<file path="src/rtl/regfile_pkg.sv">
// Shared register-file types and constants for the write-back path.
package regfile_pkg;

    localparam int NREGS      = 32;
    localparam int REG_ADDR_W = 5;
    localparam int RF_DATA_W  = 64;

    typedef logic [REG_ADDR_W-1:0] reg_addr_t;

    localparam reg_addr_t XZR = 5'd31;

    typedef struct packed {
        reg_addr_t            addr;
        logic [RF_DATA_W-1:0] data;
    } wb_entry_t;

endpackage

</file>
<file path="src/rtl/decoder5_32.sv">
// Combinational 5-to-32 one-hot decoder; all-zero output when disabled.
module decoder5_32
    import regfile_pkg::*;
(
    input  reg_addr_t         addr_i,
    input  logic              en_i,
    output logic [NREGS-1:0]  onehot_o
);

    assign onehot_o = en_i ? (NREGS'(1) << addr_i) : '0;

endmodule

</file>
<file path="src/rtl/wb_write_queue.sv">
// Write-back queue: FIFO of register writes drained one per cycle into a one-hot write port.
// Optional macro WB_FWD_EN adds a combinational forwarding search (fwd_addr/fwd_hit/fwd_data).
module wb_write_queue
    import regfile_pkg::*;
#(
    parameter int DEPTH  = 4,
    parameter int DATA_W = 64
) (
    input  logic              clk,
    input  logic              reset_n,
    input  logic              wr_valid,
    output logic              wr_ready,
    input  reg_addr_t         wr_addr,
    input  logic [DATA_W-1:0] wr_data,
    input  logic              rf_ready,
    output logic [NREGS-1:0]  we_onehot,
    output logic [DATA_W-1:0] we_data,
    output logic [NREGS-1:0]  pending,
`ifdef WB_FWD_EN
    input  reg_addr_t         fwd_addr,
    output logic              fwd_hit,
    output logic [DATA_W-1:0] fwd_data,
`endif
    output logic              empty,
    output logic              full
);

    localparam int AW = $clog2(DEPTH);
    localparam int CW = AW + 1;

    logic [CW-1:0]     count_q, count_d;
    logic [AW-1:0]     wptr_q, wptr_d, rptr_q, rptr_d;
    reg_addr_t         mem_addr_q [DEPTH];
    logic [DATA_W-1:0] mem_data_q [DEPTH];
    logic              out_vld_q;
    reg_addr_t         out_addr_q;
    logic [DATA_W-1:0] out_data_q;

    logic              push, pop;
    logic [DEPTH-1:0]  ent_vld;
    logic [NREGS-1:0]  ent_oh [DEPTH];
    logic [NREGS-1:0]  out_oh;

    assign full     = (count_q == CW'(DEPTH));
    assign empty    = (count_q == '0);
    assign wr_ready = !full;
    // XZR writes complete the handshake but never occupy a slot
    assign push     = wr_valid && !full && (wr_addr != XZR);
    assign pop      = !empty && rf_ready;

    always_comb begin
        count_d = count_q;
        wptr_d  = wptr_q;
        rptr_d  = rptr_q;
        if (push) wptr_d = wptr_q + AW'(1);
        if (pop)  rptr_d = rptr_q + AW'(1);
        if (push && !pop)      count_d = count_q + CW'(1);
        else if (!push && pop) count_d = count_q - CW'(1);
    end

    always_ff @(posedge clk) begin
        if (!reset_n) begin
            count_q    <= '0;
            wptr_q     <= '0;
            rptr_q     <= '0;
            out_vld_q  <= 1'b0;
            out_addr_q <= '0;
            out_data_q <= '0;
        end else begin
            count_q   <= count_d;
            wptr_q    <= wptr_d;
            rptr_q    <= rptr_d;
            out_vld_q <= pop;
            if (pop) begin
                out_addr_q <= mem_addr_q[rptr_q];
                out_data_q <= mem_data_q[rptr_q];
            end
        end
    end

    always_ff @(posedge clk) begin
        if (push) begin
            mem_addr_q[wptr_q] <= wr_addr;
            mem_data_q[wptr_q] <= wr_data;
        end
    end

    // A slot is live when its distance from the head is below the count
    always_comb begin
        logic [AW-1:0] offs;
        ent_vld = '0;
        for (int i = 0; i < DEPTH; i++) begin
            offs       = AW'(i) - rptr_q;
            ent_vld[i] = ({1'b0, offs} < count_q);
        end
    end

    for (genvar g = 0; g < DEPTH; g++) begin : g_ent_dec
        decoder5_32 u_ent_dec (
            .addr_i   (mem_addr_q[g]),
            .en_i     (ent_vld[g]),
            .onehot_o (ent_oh[g])
        );
    end

    decoder5_32 u_out_dec (
        .addr_i   (out_addr_q),
        .en_i     (out_vld_q),
        .onehot_o (out_oh)
    );

    assign we_onehot = out_oh;
    assign we_data   = out_data_q;

    always_comb begin
        pending = out_oh;
        for (int i = 0; i < DEPTH; i++) pending = pending | ent_oh[i];
        pending[XZR] = 1'b0;
    end

`ifdef WB_FWD_EN
    // Walk oldest to youngest so the youngest match wins; output stage is oldest of all
    always_comb begin
        logic [AW-1:0] idx;
        fwd_hit  = 1'b0;
        fwd_data = '0;
        if (out_vld_q && out_addr_q == fwd_addr) begin
            fwd_hit  = 1'b1;
            fwd_data = out_data_q;
        end
        for (int k = 0; k < DEPTH; k++) begin
            idx = rptr_q + AW'(k);
            if (ent_vld[idx] && mem_addr_q[idx] == fwd_addr) begin
                fwd_hit  = 1'b1;
                fwd_data = mem_data_q[idx];
            end
        end
        if (fwd_addr == XZR) begin
            fwd_hit  = 1'b0;
            fwd_data = '0;
        end
    end
`endif

endmodule

</file>
<file path="config.mk">
export PLATFORM = asap7
export DESIGN_NAME = wb_write_queue
export DESIGN_NICKNAME = d
export VERILOG_FILES = /design/src/rtl/regfile_pkg.sv /design/src/rtl/decoder5_32.sv /design/src/rtl/wb_write_queue.sv
export SDC_FILE = /design/constraint.sdc
export NUM_CORES = 1
export LEC_CHECK = 0
export BUFFER_PORTS_ARGS = -buffer_cell BUFx2_ASAP7_75t_R
export CORE_MARGIN = 2
export CORE_UTILIZATION = 60
export CORNER = BC
export DETAILED_ROUTE_END_ITERATION = 8
export GPL_ROUTABILITY_DRIVEN = 0
export PLACE_DENSITY = 0.83
export RECOVER_POWER = 25
export SLEW_MARGIN = 5
export SYNTH_ARGS = -nofsm -noshare
export SYNTH_HDL_FRONTEND = slang
export SYNTH_SLANG_ARGS = --single-unit
</file>
<file path="constraint.sdc">
# times in ps, capacitances in fF
create_clock -name clk -period 280 [get_ports clk]
set_clock_uncertainty 5 [all_clocks]
set_input_delay 28 -clock clk [delete_from_list [all_inputs] [get_ports clk]]
set_output_delay 28 -clock clk [all_outputs]
set_load 1 [all_outputs]
</file>
# --- Word-level counts from Yosys, hierarchy flattened ---
# Memories as Yosys holds them, arrays and structs flattened. A register that Yosys moved wholly into a read port is not among the register bits.
# Cells that the tools add are included.
# W data, S select, Z words.
classes:
  addsub: 8
  order_cmp: 4
  n_eq_ne: 2
  n_shift: 5
  n_mux: 9
  n_bitwise: 4
  reduce_logical: 13
ops:
  columns: ["operator", "count"]
  rows:
  - ["$mux W31", 4]
  - ["$or A31 B31 Y31", 4]
  - ["$shl A1 B5 Y31 const A", 4]
  - ["$mux W32", 1]
  - ["$shl A1 B5 Y32 const A", 1]
  - ["$lt A2 B3 Y1", 4]
  - ["$logic_not A1 Y1", 6]
  - ["$mux W3", 2]
  - ["$logic_and A1 B1 Y1", 5]
  - ["$ne A5 B5 Y1 const B", 1]
  - ["$add A2 B1 Y2 const B", 2]
  - ["$sub A1 B2 Y2 const A", 2]
  - ["$sub A2 B2 Y2 const A", 2]
  - ["$add A3 B1 Y3 const B", 1]
  - ["$eq A3 B3 Y1 const B", 1]
  - ["$logic_not A3 Y1", 1]
  - ["$sub A3 B1 Y3 const B", 1]
  - ["$mux W1", 2]
  - ["$reduce_bool A2 Y1", 1]
word_totals:
  ff_bits: 8
  ram_bits: 276
  input_bits: 73
  out_inout_bits: 131
  wordCells: 51
  n_memories: 2
mem_list:
  columns: ["memory", "words", "word_bits", "rd", "rd_clocked_by_memory_dff", "wr", "line", "source"]
  rows:
  - ["mem_data_q", 4, 64, 1, 1, 1, "wb_write_queue.sv:34", "logic [DATA_W-1:0] mem_data_q [DEPTH];"]
  - ["mem_addr_q", 4, 5, 5, 1, 1, "wb_write_queue.sv:33", "reg_addr_t mem_addr_q [DEPTH];"]

# --- Depth between registers and ports, before layout ---
# Gate-level depths: netlist of run 1.
logic_depth:
  word_depth: 8
  depth_mapped: 9
  depth_no_buf: 5

# --- Cells and area by module ---
# A second synthesis of run 1 with hierarchy kept.
unflattened:
  hier_cells: 2031
  area_unflattened_um2: 251.942
modules_own_cells:
  columns: ["mod", "instances", "cells_each", "area_each_um2", "seq_area_each_um2"]
  rows:
  - ["wb_write_queue", 1, 1766, 227.084, 102.935]
  - ["decoder5_32", 5, 53, 4.972, 0.000]

# --- Least setup slack after synthesis of run 1 ---
# Ideal clock, no wire load.
synth_path:
  path_type: "reg2out"
  from: "reg rptr_q[1]"
  to: "out pending[28]"
  t_arrival_ps: 193.0
  t_required_ps: 247.0
  path_slack_ps: 54.0
  stages_incl_launch_ff: 8
  n_path_buf: 2
  cell_sequence: "DFFHQNx1 BUFx3 AND3x1 NOR3x1 BUFx2 AND2x2 AO22x1 OR4x1"
synth_via:
  elab_chain_cells: 7
  elab_cells_between_ends: 16
  cone_classes: "add/sub (4); order compare (4); mux (4); bitwise (4)"
synth_rtl:
  columns: ["item", "line", "source"]
  rows:
  - ["from (decl)", "wb_write_queue.sv:32", "logic [AW-1:0] wptr_q, wptr_d, rptr_q, rptr_d;"]
  - ["from (signal assigned)", "wb_write_queue.sv:72", "rptr_q <= rptr_d;"]
  - ["$sub A1 B2 Y2", "wb_write_queue.sv:93", "offs = AW'(i) - rptr_q;"]
  - ["$lt A2 B3 Y1", "wb_write_queue.sv:94", "ent_vld[i] = ({1'b0, offs} < count_q);"]
  - ["$mux W31", "decoder5_32.sv:10", "assign onehot_o = en_i ? (NREGS'(1) << addr_i) : '0;"]
  - ["$or A31 B31 Y31 (3 in series)", "wb_write_queue.sv:117", "for (int i = 0; i < DEPTH; i++) pending = pending | ent_oh[i];"]
  - ["$or A31 B31 Y31 (*)", "wb_write_queue.sv:117", null]
  - ["to (decl)", "wb_write_queue.sv:18", "output logic [NREGS-1:0] pending,"]
# Every way passes the cells marked *; elsewhere a longest branch is shown, timed or not.

# --- Worst setup path in the final report of run 1 ---
layout_path:
  from: "reg rptr_q[0]"
  to: "out pending[0]"
# Same word-level chain as after synthesis.

==> results of run 1 <==
==> flip-flops by register name, summed over array words and instances (netlist names) <==
register and flops:
mem_addr_q 20, out_vld_q 1, wptr_q 2, we_data 64, mem_data_q 256, out_addr_q 5, rptr_q 2, count_q 3
==> layout by cell type, fill, tap and decap left out, types with 20 or more instances in the layout <==
cell        n
BUFx8      38
OR4x1      28
AO32x1     20
AO21x1     71
OA21x2    212
INVx1     226
NOR2x1     81
BUFx3      75
OR3x1      87
BUFx2     503
BUFx6f     21
OA211x2   209
AND4x1     21
AND2x2     70
DFFHQNx1  348
NAND2x1   353
AND3x1     71
==> power by group <==
part	switching, uW	internal [uW]
clock	669	830
combinational	1290	1550
sequential	524	2980
total	2480	5360
==> worst min-delay path, cell delays in order <==
cell,delay [ps]
BUFx2,11
BUFx2,13
BUFx2,13
BUFx2,15
AO21x1,16
==> final timing paths <==
path	end	cells after the start	startpoint
worst max-delay path	pending[0]	6	rptr_q[0]
worst min-delay path	mem_data_q[2][59]	5	wr_data[59]
worst max register to register	mem_data_q[1][37]	8	count_q[0]
worst min register to register	mem_data_q[1][52]	2	mem_data_q[1][52]
==> through the flow <==
stage | TNS, ps | cells | cell area, sq um
global placement | 0 | 2255 | 262
floorplan | 0 | 2013 | 252
finish | -2025 | 2664 | 298
global route | -3309 | 2664 | 298
detailed placement | 0 | 2255 | 262
CTS | -728 | 2630 | 295
==> cell families (layout without fill, tap and decap cells) <==
logic type,after synthesis,in the layout
AND/OR/NAND/NOR,729,735
AO/OA/AOI/OAI,535,535
buffers and inverters,390,885
flip-flops,353,353
XOR/XNOR,4,4
adder cells (fa/ha/maj),1,1
other,1,1
==> what timing repair did <==
item,in CTS,in global routing
hold buffers,289,15
pin swaps,11,18
gates cloned,1,6
setup buffers,16,14
gates resized for setup,44,27
setup endpoints to repair,31,124
hold endpoints to repair,280,29
==> metal layers <==
metal / part of all wire / track usage / routed length, um / up-vias
M2: 0.33 / 0.256 / 2060 / 10644
M7: 0 / 0 / 0 / -
M1: - / - / - / 7712
M6: 0.00064 / 0 / 4 / 0
M5: 0.039 / 0.0277 / 245 / 4
M4: 0.13 / 0.0347 / 793 / 244
M3: 0.50 / 0.252 / 3100 / 1516
==> final cells by class <==
cell class                      count  area [sq um]
Multi-Input combinational cell   1275           125
Fill cell                        1900           115
Sequential cell                   353           103
Timing Repair Buffer              588          46.0
Inverter                          228          10.0
Clock buffer                       68          9.56
Tap cell                          150          4.37
Clock inverter                      1        0.0729
Tie cell                            1        0.0437
==> flow_metrics.env, run 1 <==
export IMPL_wl_per_cell_um=2.33
export IMPL_synth_comb_area_leader="simple AND/OR/NAND/NOR gates"
export IMPL_synth_distinct_cells=36
export IMPL_finalCritPeriodShare=1.10
export IMPL_path_buf_inv=1
export IMPL_die_h_um=24.5
export IMPL_synth_top_area_frac=0.408
export IMPL_critPathMaxStageDelay_ps=55
export IMPL_initial_utilization=0.610
export IMPL_endpoint_kind="primary output"
export IMPL_grt_overflow_total=0
export IMPL_max_freq_mhz=3240
export IMPL_drive_gt1_frac=0.471
export IMPL_finalPower_uw=7850
export IMPL_drv_slew=0
export IMPL_wl_um=6210
export IMPL_clk_pin_slew_ps=14
export IMPL_violations="negative setup slack"
export IMPL_crit_required_ps=247
export IMPL_setup_viol=139
export IMPL_rsz0062_at_grt="yes"
export IMPL_setup_slack_ps=-28.6
export IMPL_rrSetupSlack_ps=-20
export IMPL_antenna_left=0
export IMPL_startpoint_type="register"
export IMPL_cellLeakagePower_uw=0.197
export IMPL_drv_cap=0
export IMPL_cp_top_family="simple AND/OR/NAND/NOR gates"
export IMPL_grt_pass1_wl_um=9330
export IMPL_postSynthAreaPerCell_sq_um=0.125
export IMPL_timing_hold_ws_ps=3.40
export IMPL_row_count=75
export IMPL_synth_simple_gate_area_frac=0.258
export IMPL_insertion_delay_ps=74
export IMPL_status="finished with violations"
export IMPL_final_util=0.722
export IMPL_chipWidth_um=24.5
export IMPL_numCtsBuffers=41
export IMPL_route_detailed_drc=0
export IMPL_maxSlewHeadroom=0.309
export IMPL_io_pins=204
export IMPL_cts_buffer_depth=3
export IMPL_post_synth_top_count_cell="NAND2x1"
export IMPL_track_usage=0.118
export IMPL_cp_max_fo=12
export IMPL_synth_main_ff_cell="DFFHQNx1"
export IMPL_hp_class="input port to register"
export IMPL_numPortBuffers=202
export IMPL_hpwlAfterDp_um=3860
export IMPL_cts_tree="built"
export IMPL_numClockSinks=353
export IMPL_ys_seq_area_frac=0.408
export IMPL_grt_max_degree=93
export IMPL_ys_warnings_count=1
export IMPL_nets=2561
export IMPL_ys_async_sr_fraction=0
export IMPL_synth_xor_xnor_area_share=0.00254
export IMPL_die_area_sq_um=601
export IMPL_post_route_min_period_ps=309
export IMPL_core_area_sq_um=413
export IMPL_diodes=0
export IMPL_synth_cells=2013
export IMPL_crit_type="register to primary output"
export IMPL_pre_cts_ws_ps=17.6
export IMPL_path_cells="OR2x2, OA211x2, OR2x6, AO32x1, OR4x1, BUFx3"
export IMPL_cts_htree_levels=2
export IMPL_grt_pass1_vias=18094
export IMPL_crit_path_top_delay_cell="DFFHQNx3"
export IMPL_drt_initial_drc_count=500
export IMPL_cts_root_buf="BUFx4"
export IMPL_synthTopCellsByCount="NAND2x1, DFFHQNx1, INVx1"
export IMPL_ys_ff_latch=353
export IMPL_syn_area_sq_um=252
export IMPL_viasPerCell=7.55
export IMPL_synth_compound_area_frac=0.229
export IMPL_yosys_area_share_adder=0.000520
export IMPL_area_growth_pct=18.3
export IMPL_syn_nets=2086
export IMPL_synth_area_leaders="DFFHQNx1, NAND2x1, OA211x2, OA21x2, INVx1"
export IMPL_p_per_area_mw_per_mm2=26300
export IMPL_irDropWorstVdd_mv=8.45
export IMPL_worst_pin_slew_ps=221
export IMPL_vias=20120
export IMPL_firstDrtPassIters=5
export IMPL_hold_violations=0
export IMPL_cp_data_arrival_time_ps=276
export IMPL_synth_largest_area_cell="DFFHQNx1"
(Power assumes the default switching activity.)
==> run 2: changes to the inputs <==
--- a/config.mk
+++ b/config.mk
@@ -13,6 +13,7 @@
 export GPL_ROUTABILITY_DRIVEN = 0
 export PLACE_DENSITY = 0.83
 export RECOVER_POWER = 25
+export SKIP_CTS_REPAIR_TIMING = 1
 export SLEW_MARGIN = 5
 export SYNTH_ARGS = -nofsm -noshare
 export SYNTH_HDL_FRONTEND = slang
==> flow_metrics.env, run 2 (synthesis results as in run 1) <==
export IMPL_status="finished with violations"
export IMPL_violations="negative setup slack"
export IMPL_largest_reg_flops=256
export IMPL_setup_slack_ps=-31.6
export IMPL_cp_top_family="simple AND/OR/NAND/NOR gates"
export IMPL_maxSlewHeadroom=0.180
export IMPL_drive_gt1_frac=0.465
export IMPL_critPathMaxStageDelay_ps=55
export IMPL_clk_pin_slew_ps=13
export IMPL_layoutNonFillerInstCount=2642
export IMPL_hold_violations=0
export IMPL_worst_pin_slew_ps=262
export IMPL_rsz0062_at_grt="yes"
export IMPL_drv_slew=0
export IMPL_irDropWorstVdd_mv=8.52
export IMPL_wl_um=6010
export IMPL_cp_data_arrival_time_ps=279
export IMPL_drv_cap=0
export IMPL_wl_per_cell_um=2.28
export IMPL_post_route_min_period_ps=312
export IMPL_wl_m3_um=2980
export IMPL_numCtsBuffers=41
export IMPL_final_cell_mix="BUFx2, NAND2x1, DFFHQNx1, INVx1, OA21x2"
export IMPL_hpwlAfterDp_um=3860
export IMPL_p_per_area_mw_per_mm2=26400
export IMPL_core_area_sq_um=413
export IMPL_io_pins=204
export IMPL_firstDrtPassIters=4
export IMPL_path_cells="OR2x2, OA211x2, BUFx3, OR2x6, AO32x1, OR4x1, BUFx2"
export IMPL_cts_tree="built"
export IMPL_setup_viol=58
export IMPL_grt_max_degree=93
export IMPL_max_freq_mhz=3210
export IMPL_finalCritPeriodShare=1.11
export IMPL_endpoint_kind="primary output"
export IMPL_timing_hold_ws_ps=3.51
export IMPL_path_buf_inv=2
export IMPL_wl_m4_um=781
export IMPL_final_util=0.715
export IMPL_crit_path_top_delay_cell="DFFHQNx2"
export IMPL_insertion_delay_ps=74
export IMPL_cts_htree_levels=2
export IMPL_viasPerCell=7.53
export IMPL_finalPower_uw=7800
export IMPL_route_detailed_drc=0
export IMPL_numPortBuffers=202
export IMPL_startpoint_type="register"
export IMPL_cp_max_fo=8
export IMPL_cts_buffer_depth=3
export IMPL_crit_required_ps=247
export IMPL_die_area_sq_um=601
export IMPL_chipWidth_um=24.5
export IMPL_cellLeakagePower_uw=0.193
export IMPL_vias=19884
export IMPL_initial_utilization=0.610
export IMPL_nets=2539
export IMPL_row_count=75
export IMPL_grt_pass1_wl_um=8440
export IMPL_final_common_cell="BUFx2"
export IMPL_numClockSinks=353
export IMPL_drt_initial_drc_count=585
export IMPL_drt_m2_wl_um=2010
export IMPL_area_growth_pct=17.2
export IMPL_hp_class="input port to register"
export IMPL_top_layer="M6"
export IMPL_antenna_left=0
export IMPL_grt_pass1_vias=16103
export IMPL_pre_cts_ws_ps=17.6
export IMPL_track_usage=0.107
export IMPL_place_inst=2255
export IMPL_die_h_um=24.5
export IMPL_diodes=0
export IMPL_crit_type="register to primary output"
export IMPL_grt_overflow_total=0
export IMPL_regMostFlops="mem_data_q"
export IMPL_cts_root_buf="BUFx4"
-- run 2: cell count changes in the layout (fill, tap and decap cells not counted), moves of 2 or more --
cell	delta
AND3x1	+2
AND3x4	-2
AO22x1	+2
AO22x2	-2
BUFx2	+4
BUFx3	-17
BUFx4f	-2
BUFx6f	-2
OR3x1	-5
OR3x4	+2
-- run 2: path summary, 6_finish.rpt --
kind | start | endpoint | slack, ps | cells past startpoint
max | rptr_q[1] | pending[25] | -32 | 7
min | wr_data[59] | mem_data_q[2][59] | 4 | 5
min reg2reg | mem_data_q[1][16] | mem_data_q[1][16] | 40 | 2
max reg2reg | rptr_q[0] | we_data[57] | -26 | 7
-- run 2: layer usage --
metal,GRT usage,vias to the layer above
M1,-,7667
M2,0.240,10493
M3,0.216,1471
M4,0.0353,245
M5,0.0284,8
M6,0,0
M7,0,-
-- run 2: worst register-to-register path, stage by stage, from the launching register on --
cell,delay [ps]
DFFHQNx3,55
BUFx3,19
BUFx3,15
BUFx6f,20
NAND2x1,124
OA211x2,26
OR3x1,14
OA211x2,20
-- run 2: cell type report --
class / count / area [sq um]
timing repair buffer: 569 / 43.8
tie: 1 / 0.0437
clock buffer: 68 / 9.56
inverter: 228 / 10.0
fill: 1929 / 118
sequential: 353 / 103
multi-input combinational: 1272 / 125
tap: 150 / 4.37
clock inverter: 1 / 0.0729
-- run 2: metrics by stage --
| stage | instance area, sq um | setup TNS [ps] |
|---|---|---|
| 2_1_floorplan | 252 | 0 |
| 6_report | 296 | -1061 |
| 3_5_place_dp | 262 | 0 |
| 5_1_grt | 296 | -1123 |
| 3_3_place_gp | 262 | 0 |
| 4_1_cts | 271 | -1299 |
-- run 2: report_power, final --
group          internal, uW  switching, uW
registers              2980            522
logic                  1530           1270
clock network           830            667
==> run 3: changes to the inputs <==
--- a/config.mk
+++ b/config.mk
@@ -6,6 +6,7 @@
 export NUM_CORES = 1
 export LEC_CHECK = 0
 export BUFFER_PORTS_ARGS = -buffer_cell BUFx2_ASAP7_75t_R
+export CAP_MARGIN = 20
 export CORE_MARGIN = 2
 export CORE_UTILIZATION = 60
 export CORNER = BC
==> constraint.sdc (replaced) <==
# times in ps, capacitances in fF
create_clock -name clk -period 380 [get_ports clk]
set_clock_uncertainty 5 [all_clocks]
set_input_delay 38 -clock clk [delete_from_list [all_inputs] [get_ports clk]]
set_output_delay 38 -clock clk [all_outputs]
set_load 1 [all_outputs]
==> flow_metrics.env, run 3 (synthesis results as in run 1) <==
export IMPL_status="finished clean"
export IMPL_drv_cap=0
export IMPL_vias=19220
export IMPL_use_m4=0.0323
export IMPL_drive_gt1_frac=0.447
export IMPL_grt_pass1_wl_um=8390
export IMPL_irDropWorstVdd_mv=6.80
export IMPL_wl_per_cell_um=2.22
export IMPL_drv_slew=0
export IMPL_drt_m2_wl_um=1980
export IMPL_largest_reg_flops=256
export IMPL_maxSlewHeadroom=0.0916
export IMPL_use_m3=0.214
export IMPL_drt_initial_drc_count=585
export IMPL_setup_slack_ps=15.5
export IMPL_cts_buffer_depth=3
export IMPL_max_freq_mhz=2740
export IMPL_route_detailed_drc=0
export IMPL_startpoint_type="register"
export IMPL_die_area_sq_um=601
export IMPL_antenna_left=0
export IMPL_wl_m4_um=678
export IMPL_diodes=0
export IMPL_cts_htree_levels=2
export IMPL_grt_overflow_total=0
export IMPL_viasPerCell=7.45
export IMPL_chipWidth_um=24.5
export IMPL_final_common_cell="BUFx2"
export IMPL_crit_required_ps=439
export IMPL_hold_depth=5
export IMPL_reg2reg_from="count_q[2]"
export IMPL_worst_pin_slew_ps=291
export IMPL_hpwlAfterDp_um=3620
export IMPL_crit_type="register to register"
export IMPL_grt_max_degree=118
export IMPL_nets=2471
export IMPL_numCtsBuffers=41
export IMPL_io_pins=204
export IMPL_finalCritPeriodShare=0.959
export IMPL_hold_violations=0
export IMPL_final_cell_mix="BUFx2, NAND2x1, DFFHQNx1, INVx1, OA21x2"
export IMPL_endpoint_kind="register"
export IMPL_numPortBuffers=202
export IMPL_m2_usage=0.237
export IMPL_hp_class="input port to register"
export IMPL_top_usage_layer="M2"
export IMPL_cp_max_fo=34
export IMPL_wl_m3_um=2840
export IMPL_critPathLaunch="count_q[2]"
export IMPL_fill_cells=2033
export IMPL_setup_tns_final_ps=0
export IMPL_cts_tree="built"
export IMPL_row_count=75
export IMPL_wl_um=5730
export IMPL_r2r_cells=6
export IMPL_rsz0062_at_grt="no"
export IMPL_area_growth_pct=14.8
export IMPL_core_area_sq_um=413
export IMPL_cts_root_buf="BUFx4"
export IMPL_cp_data_arrival_time_ps=423
export IMPL_cellLeakagePower_uw=0.187
export IMPL_numClockSinks=353
export IMPL_initial_utilization=0.610
export IMPL_clk_pin_slew_ps=12
export IMPL_track_usage=0.106
export IMPL_pre_cts_ws_ps=83.2
export IMPL_setup_viol=0
export IMPL_insertion_delay_ps=75
export IMPL_regMostFlops="mem_data_q"
export IMPL_hp_start="rf_ready"
export IMPL_post_route_min_period_ps=365
export IMPL_p_per_area_mw_per_mm2=20000
export IMPL_die_h_um=24.5
export IMPL_firstDrtPassIters=4
export IMPL_grt_pass1_vias=16330
[run 3: power by group]
part	switching, uW	total [uW]	internal, uW
registers	393	2590	2200
logic	904	2030	1120
clock network	505	1190	683
total	1800	5810	4000
[run 3: final cells by class]
class / count / area [sq um] / share of cell area
clock inverter: 1 / 0.0729 / 0.000252
multi-input combinational: 1269 / 124 / 0.427
clock buffer: 73 / 10.6 / 0.0367
tap: 150 / 4.37 / 0.0151
inverter: 228 / 9.97 / 0.0344
sequential: 353 / 103 / 0.356
timing repair buffer: 504 / 37.9 / 0.131
tie: 1 / 0.0437 / 0.000151
[run 3: critical path: stages (launching register included)]
cell and delay [ps]:
DFFHQNx1 58, INVx1 31, AO221x1 45, OR3x1 110
BUFx3 57, NAND2x1 16, OA21x2 17
[run 3: worst paths after layout]
| path | slack, ps | to |
|---|---|---|
| worst max-delay path | 15 | mem_data_q[1][22] |
| worst min-delay path | 5 | count_q[2] |
| worst max register to register | 15 | mem_data_q[1][22] |
| worst min register to register | 40 | mem_data_q[3][58] |
[run 3: per-stage QoR]
step,area (sq um),utilization,hold WS [ps],total power [uW],std cells
final,290,0.701,5.24,5810,2579
after global routing,290,0.701,0.609,5970,2579
after CTS,270,0.654,-29.8,5620,2307
after detailed placement,259,0.628,39.7,4460,2233
after global placement,259,0.628,39.9,4430,2233
after floorplan,252,-,36.6,4230,2013
[run 3: routing by layer]
metal	vias to the layer above	part of all wire
M1	7531	-
M2	10174	0.34
M3	1299	0.50
M4	212	0.12
M5	4	0.041
M6	0	0.00017
M7	-	0
